## src/rtl/seq_multiplier.sv

```systemverilog
// rtl/seq_multiplier.sv - sequential unsigned shift-and-add multiplier
// One add-and-shift iteration per clock; product held until the next completion.

module add_sub #(
  parameter int W = 8
) (
  input  logic [W-1:0] a_i,
  input  logic [W-1:0] b_i,
  input  logic         sub_i,
  output logic [W-1:0] sum_o,
  output logic         carry_o
);
  logic [W:0] full;

  assign full    = {1'b0, a_i} + {1'b0, (sub_i ? ~b_i : b_i)} + {{W{1'b0}}, sub_i};
  assign sum_o   = full[W-1:0];
  assign carry_o = full[W];
endmodule

module seq_multiplier #(
  parameter int WIDTH     = 8,
  parameter int CNT_WIDTH = 3
) (
  input  logic                 clk,
  input  logic                 reset,
  input  logic                 start_i,
  input  logic [WIDTH-1:0]     a_i,
  input  logic [WIDTH-1:0]     b_i,
  output logic                 busy_o,
  output logic                 done_o,
  output logic [2*WIDTH-1:0]   product_o
);
  localparam logic [1:0] IDLE = 2'd0;
  localparam logic [1:0] RUN  = 2'd1;
  localparam logic [1:0] DONE = 2'd2;

  localparam logic [CNT_WIDTH-1:0] LAST = CNT_WIDTH'(WIDTH - 1);

  logic [1:0]           state_q, state_d;
  logic [WIDTH-1:0]     mcand_q, mcand_d;
  logic [WIDTH-1:0]     mplier_q, mplier_d;
  logic [WIDTH-1:0]     acc_q, acc_d;
  logic [CNT_WIDTH-1:0] count_q, count_d;
  logic [2*WIDTH-1:0]   product_q, product_d;

  logic [WIDTH-1:0]     add_sum;
  logic                 add_carry;
  logic [WIDTH:0]       step_sum;
  logic [WIDTH-1:0]     acc_step;
  logic [WIDTH-1:0]     mplier_step;

  add_sub #(.W(WIDTH)) u_add_sub (
    .a_i     (acc_q),
    .b_i     (mcand_q),
    .sub_i   (1'b0),
    .sum_o   (add_sum),
    .carry_o (add_carry)
  );

  // The adder carry becomes the top accumulator bit after the shift.
  always_comb begin
    step_sum                = mplier_q[0] ? {add_carry, add_sum} : {1'b0, acc_q};
    {acc_step, mplier_step} = {step_sum, mplier_q[WIDTH-1:1]};
  end

  always_comb begin
    state_d   = state_q;
    mcand_d   = mcand_q;
    mplier_d  = mplier_q;
    acc_d     = acc_q;
    count_d   = count_q;
    product_d = product_q;
    case (state_q)
      IDLE: begin
        if (start_i) begin
          mcand_d  = a_i;
          mplier_d = b_i;
          acc_d    = '0;
          count_d  = '0;
          state_d  = RUN;
        end
      end
      RUN: begin
        acc_d    = acc_step;
        mplier_d = mplier_step;
        count_d  = count_q + CNT_WIDTH'(1);
        if (count_q == LAST) begin
          product_d = {acc_step, mplier_step};
          state_d   = DONE;
        end
      end
      DONE:    state_d = IDLE;
      default: state_d = IDLE;
    endcase
  end

  always_ff @(posedge clk or posedge reset) begin
    if (reset) begin
      state_q   <= IDLE;
      mcand_q   <= '0;
      mplier_q  <= '0;
      acc_q     <= '0;
      count_q   <= '0;
      product_q <= '0;
    end else begin
      state_q   <= state_d;
      mcand_q   <= mcand_d;
      mplier_q  <= mplier_d;
      acc_q     <= acc_d;
      count_q   <= count_d;
      product_q <= product_d;
    end
  end

  assign busy_o    = (state_q == RUN);
  assign done_o    = (state_q == DONE);
  assign product_o = product_q;
endmodule
```

## config.mk

```make
export PLATFORM = ihp-sg13g2
export DESIGN_NAME = seq_multiplier
export DESIGN_NICKNAME = d
export VERILOG_FILES = /design/src/rtl/seq_multiplier.sv
export SDC_FILE = /design/constraint.sdc
export NUM_CORES = 1
export LEC_CHECK = 0
export BUFFER_PORTS_ARGS = -buffer_cell sg13g2_buf_2
export CAP_MARGIN = 20
export CORE_ASPECT_RATIO = 1.5
export CORE_MARGIN = 30
export CORE_UTILIZATION = 50
export DETAILED_ROUTE_END_ITERATION = 6
export GPL_TIMING_DRIVEN = 0
export PLACE_DENSITY = 0.7
export SLEW_MARGIN = 10
export SYNTH_ARGS = -nofsm -noshare
export SYNTH_HDL_FRONTEND = slang
export SYNTH_HIERARCHICAL = 1
export SYNTH_SLANG_ARGS = --single-unit
```

## constraint.sdc

```tcl
create_clock -name clk -period 3.35 [get_ports clk]
set_clock_uncertainty 0.2 [all_clocks]
set_input_delay 0.5025 -clock clk [delete_from_list [all_inputs] [get_ports clk]]
set_output_delay 0.5025 -clock clk [all_outputs]
set_load 0.01 [all_outputs]
```

==> flow_summary.ini, run 1 <==
[synth]
yosys_warnings = 4
seq_area_frac_synth_pct = 47.22
synth_top_area_share_pct = 47.22
yosys-top-cells-area = dfrbpq_1 (47%), mux2_1 (16%), xnor2_1 (4.4%)
syn_area_mm2 = 0.004668
synth.distinct_cells = 34
ys_ff_latch = 45
synth_cells = 241
syn_nets = 260
avgSynthCellArea_um2 = 19.37
synth_top_area_cell = dfrbpq_1

[global_route]
grt_pass1_vias = 1959
track_usage_pct = 4.743
grt_pass1_wl_um = 12920
grt_antenna_before_repair = 0
grt_max_degree = 11
grt_overflow = 0

[pwr]
power.density_mw_per_mm2 = 472.4
vdd_drop_max_v = 0.004025
p_seq_share_pct = 49.8
p_int_mw = 1.746
sw_frac_of_total_pct = 29.79
p_clk_share_pct = 8.9
power_leakage_nw = 274.1
p_sw_mw = 0.7411
p_comb_share_pct = 41.4

[sta]
post-route-period-util_pct = 68.81
rsz0062_at_grt = no
drv_slew = 0
max_slew_margin_pct = 77.12
fmax_mhz = 433.8
period_needed_ns = 2.305
finalSetupViolations = 0
drv_fanout = 0
tightest_slew_ns = 0.5736
hold_viol_final = 0
setup_tns_ns = 0
worst_slack_ns = 1.045

[detailed_routing]
drt_iter0_drc = 93
vias = 1906
wl_per_cell_um = 27.49
antenna_left = 0
routed_via_density = 6.229
drt-total-wl_um = 8413
drt_pass1_iterations = 4
remaining_drc_errors = 0

[worst_setup_path]
crit_top_cell = buf_1
start_kind = flop
worstSetupPathType = flop to primary output
crit_fanout = 8
slowest_delay_ns = 0.22
cpMaxStageDelayCell = buf_1
critical_path.cell_chain = buf_16 -> buf_1 -> nor2b_1 -> buf_1 -> buf_1 -> buf_1 -> buf_1 -> buf_2
end_kind = primary output
arrival_ns = 1.60
critPathRequiredTime_ns = 2.65

[clock_tree]
cts_setup_buffers = 0
cts.repair.resized = 0
insertion_delay_ns = 0.23
cts_sinks = 45
cts_root_buf = buf_4
clock_path_buffers = 2
cts_hold_buf = 0
htree_levels = 3
cts_buffers = 9
cts_tree = built
clk_pin_slew_ns = 0.04

[cells_and_area]
final_common_cell = dfrbpq_1
layout_common_cells = dfrbpq_1 (45), mux2_1 (41), buf_2 (36), buf_1 (22), o21ai_1 (22)
diodes = 0
drive_gt1_share_pct = 21.24
areaGrowthSynthToFinish_pct = 12.79
final_nets = 324

[die]
start_util_pct = 50.92
fp-row-count = 31
die_w_um = 138.9
num_io_pins = 37
taps = 0
die_h_um = 178.3
die-area_mm2 = 0.02477
fp.coreArea_mm2 = 0.009168

[placement]
pre_cts_slack_ns = 1.221
gp_congestion = 0.4985
dp_hpwl_um = 6551
portBuffers = 36

[outcome]
status = completed

[hold_path]
hp-class = flop to flop

[run]
cap_viol_max_count = 0
[final cells by class]
type	count	area (µm²)
timing repair buffer	53	450.0
tie	1	7.258
buffer	9	196.0
clock inverter	3	16.33
multi-input combinational	165	2126
inverter	21	134.3
clock buffer	9	130.6
sequential	45	2205
fill	511	3903
[state kept, by name, summed over array words and instances (netlist names)]
| register | flops |
|---|---|
| mcand_q | 8 |
| state_q | 2 |
| acc_q | 8 |
| mplier_q | 8 |
| count_q | 3 |
| product_o | 16 |
[stage by stage]
step | hold slack, ns | cells | util (%) | instance area [µm²] | power [mW]
floorplan | 0.09732 | 241 | - | 4668 | 1.993
global placement | 0.1080 | 277 | 54.48 | 4995 | 2.232
detailed placement | 0.1104 | 294 | 55.83 | 5118 | 2.278
CTS | 0.1229 | 306 | 57.43 | 5265 | 2.508
global route | 0.1274 | 306 | 57.43 | 5265 | 2.644
finish | 0.1205 | 306 | 57.43 | 5265 | 2.488
[synth_stat cells]
master / instances
nand3_1: 3
a22oi_1: 2
inv_2: 1
nand2b_1: 4
or2_2: 3
xnor2_1: 14
or4_1: 2
mux2_2: 7
and2_1: 1
inv_8: 1
a21oi_1: 7
nor2_1: 9
nand2_1: 16
or3_1: 1
nand3b_1: 2
dfrbpq_1: 45
buf_16: 3
inv_1: 18
o21ai_1: 22
buf_1: 5
xor2_1: 7
mux2_1: 41
buf_8: 1
nor2b_1: 2
a21o_1: 4
tielo: 1
nor4_1: 1
nand2_2: 1
a221oi_1: 8
nor3_1: 3
inv_4: 1
nor2_2: 1
nor4_2: 1
nand4_1: 3
[logic make-up after synthesis]
group           count (synthesis)  synth area share [%]
compound gates                 43                 9.676
other cells                     1                0.1555
flops                          45                 47.22
simple gates                   53                 10.42
buf+inv                        30                 7.074
mux                            48                 18.93
xor+xnor                       21                 6.529
[per-layer routing]
| layer | routed length, µm | share of wire [%] | vias up | GRT usage (%) |
|---|---|---|---|---|
| Metal1 | - | - | 1011 | - |
| Metal2 | 4942 | 59 | 863 | 13.17 |
| Metal3 | 3244 | 39 | 32 | 6.336 |
| Metal4 | 225 | 2.7 | 0 | 0.3916 |
| Metal5 | 0 | 0 | - | 0 |
[worst max-delay path, delay by kind of cell (launching register included)]
family | cells | cell delay, ns
AND/OR/NAND/NOR | 1 | 0.09
flip-flops | 1 | 0.21
buffers and inverters | 7 | 1.08
[path summary, 6_finish.rpt]
path	startpoint	endpoint	slack (ns)	depth (start not counted)
worst min-delay path	product_o[7]$_DFFE_PP0P_	product_o[7]$_DFFE_PP0P_	0.12	1
worst max register to register	acc_q[1]$_DFFE_PP0P_	acc_q[7]$_DFFE_PP0P_	1.19	11
worst min register to register	product_o[7]$_DFFE_PP0P_	product_o[7]$_DFFE_PP0P_	0.12	1
max in group asynchronous	reset	mplier_q[4]$_DFFE_PP0P_	1.64	6
min in group asynchronous	reset	mcand_q[5]$_DFFE_PP0P_	0.49	3
worst max-delay path	state_q[1]$_DFFE_PP0P_	busy_o	1.04	8
[power by group through the flow]
stage	Clock [mW]	Combinational [mW]	Sequential, mW
after floorplan	0	0.753	1.24
after global placement	0	0.971	1.26
after detailed placement	0	1.03	1.25
after CTS	0.227	1.04	1.24
after global routing	0.247	1.13	1.26
final	0.221	1.03	1.24
Note: power is estimated with default switching activity, not from simulation.
==> run 2: changes to the inputs <==
Settings changed: ABC_AREA set to 1, PLACE_DENSITY 0.7 to 0.71.
Clock period 3.35 ns to 2.13 ns, I/O delays scaled along.
==> flow_summary.ini, run 2 <==
[outcome]
status = completed

[worst_setup_path]
crit_fanout = 8
rr_worst_depth = 18
rr_startpoint = acc_q[0]$_DFFE_PP0P_
critical_path.cell_chain = inv_1 -> nor2_2 -> buf_1 -> buf_2 -> buf_1 -> buf_2
worst_r2r_endpoint = acc_q[6]$_DFFE_PP0P_
end_kind = primary output
endpoint = busy_o
cpMaxStageDelayCell = dfrbpq_1
slowest_delay_ns = 0.23
worstSetupPathType = flop to primary output
rrSetupSlack_ns = 0.36
critPathRequiredTime_ns = 1.61
start_kind = flop
arrival_ns = 1.25
cp-startpoint = state_q[0]$_DFFE_PP0P_

[die]
start_util_pct = 50.49
die_w_um = 135.8
fp-row-count = 30
taps = 0
die_h_um = 173.8
num_io_pins = 37
die-area_mm2 = 0.02361
fp.coreArea_mm2 = 0.008546

[detailed_routing]
wl_metal3_um = 2998
remaining_drc_errors = 0
wl_per_cell_um = 22.82
wl_metal2_um = 4846
drt_pass1_iterations = 4
routed_via_density = 5.361
drt-total-wl_um = 8214
antenna_left = 0
vias = 1930
drt_iter0_drc = 81
wl_metal4_um = 368

[synth]
yosys_warnings = 4
synth.distinct_cells = 21
ys.flop_type = dfrbpq_1
yosysMostFrequentCell = nand2_1
seq_area_frac_synth_pct = 51.09
synth_top_area_cell = dfrbpq_1
synth_top_cells_by_count = nand2_1 (136), dfrbpq_1 (45), o21ai_1 (29)
synth_top_area_share_pct = 51.09
synth_cells = 294
avgSynthCellArea_um2 = 14.68
syn_nets = 313
ys_ff_latch = 45
yosys-top-cells-area = dfrbpq_1 (51%), nand2_1 (23%), o21ai_1 (6.1%)
syn_area_mm2 = 0.004315

[sta]
tightest_slew_ns = 0.2587
finalSetupViolations = 0
period_needed_ns = 1.772
fin_hold_ws_ns = 0.06263
rsz0062_at_grt = no
drv_fanout = 0
setup_tns_ns = 0
drv_slew = 0
post-route-period-util_pct = 83.20
fmax_mhz = 564.3
hold_viol_final = 0
max_slew_margin_pct = 89.68

[clock_tree]
cts.repair.resized = 0
cts_tree = built
cts_hold_buf = 0
clock_path_buffers = 2
clk_pin_slew_ns = 0.05
htree_levels = 3
cts_buffers = 9
cts_sinks = 45
insertion_delay_ns = 0.23
cts_root_buf = buf_4
cts_setup_buffers = 0

[cells_and_area]
layout_common_cells = nand2_1 (136), dfrbpq_1 (45), buf_2 (40), o21ai_1 (29), inv_1 (27)
largest_register_ffs = 16
final_common_cell = nand2_1
areaGrowthSynthToFinish_pct = 14.00
fillers = 517
diodes = 0
drive_gt1_share_pct = 18.61
final_nets = 378

[placement]
gp_congestion = 0.4826
dp_hpwl_um = 6547
portBuffers = 36

[global_route]
grt_max_degree = 9
grt_overflow = 0
track_usage_pct = 5.004
grt_pass1_vias = 2022
grt_antenna_before_repair = 0
grt_pass1_wl_um = 12870

[pwr]
power_leakage_nw = 244.9
power.density_mw_per_mm2 = 678.4
vdd_drop_max_v = 0.008795

[hold_path]
hold_depth = 3
hp-class = input port to flop

[run]
cap_viol_max_count = 0
==> run 2: cell types whose count changed in the layout (fill, tap and decap cells not counted), sizes merged, moves of 4 or more <==
cell	before	now
inv	24	31
a221oi	8	0
o21ai	22	29
a21oi	7	2
a21o	4	0
xor2	7	16
xnor2	14	4
nand2	17	144
mux2	48	0
==> run 2: worst min-delay path by stage <==
| stage | end | slack, ns | from |
|---|---|---|---|
| 6_report | mcand_q[0]$_DFFE_PP0P_ | 0.06 | a_i[0] |
| 5_1_grt | mcand_q[5]$_DFFE_PP0P_ | 0.05 | a_i[5] |
| 4_1_cts | mcand_q[5]$_DFFE_PP0P_ | 0.05 | a_i[5] |
| 3_5_place_dp | product_o[12]$_DFFE_PP0P_ | 0.08 | product_o[12]$_DFFE_PP0P_ |
| 3_3_place_gp | product_o[12]$_DFFE_PP0P_ | 0.08 | product_o[12]$_DFFE_PP0P_ |
| 2_1_floorplan | mcand_q[3]$_DFFE_PP0P_ | 0.08 | mcand_q[3]$_DFFE_PP0P_ |
==> run 2: layout make-up <==
type	count	area, µm²	share of cell area, %
Buffer	10	150.6	3.062
Tie cell	1	7.258	0.1475
Multi-Input combinational cell	210	1782	36.22
Timing Repair Buffer	54	457.2	9.295
Sequential cell	45	2205	44.82
Inverter	28	170.6	3.467
Clock inverter	3	16.33	0.3320
Clock buffer	9	130.6	2.656
==> run 2: per-stage QoR <==
stage / cell area [µm²] / power, mW / utilization, % / instances / worst slack (ns)
finish: 4919 / 3.337 / 57.56 / 360 / 0.3578
global route: 4919 / 3.558 / 57.56 / 360 / 0.1902
CTS: 4919 / 3.365 / 57.56 / 360 / 0.3445
detailed placement: 4772 / 3.014 / 55.84 / 348 / 0.3744
floorplan: 4315 / 2.606 / - / 294 / 0.5896
global placement: 4641 / 2.924 / 54.31 / 330 / 0.2252
==> run 2: logic make-up after synthesis <==
logic type / synth area share (%)
AOI/OAI and AO/OA: 6.644
xor gates and xnor gates: 6.728
buffers and inverters: 7.443
DFF: 51.09
other: 0.1682
and+or+nand+nor: 27.92
==> run 2: per-layer routing <==
metal	GRT usage [%]	up-vias	part of all wire [%]
Metal3	6.564	42	36
Metal1	-	1056	-
Metal4	0.05706	0	4.5
Metal2	14.13	832	59
Metal5	0	-	0
==> run 2: report_power, final <==
part / internal (mW) / switching (mW) / total [mW]
Combinational: 0.482 / 0.705 / 1.19
Clock: 0.160 / 0.190 / 0.350
Sequential: 1.65 / 0.148 / 1.80
==> run 2: worst max-delay path, delay by kind of cell, from the launching register on <==
kind,cells,cell delay [ns]
DFF,1,0.23
buffers and inverters,5,0.70
and+or+nand+nor,1,0.09
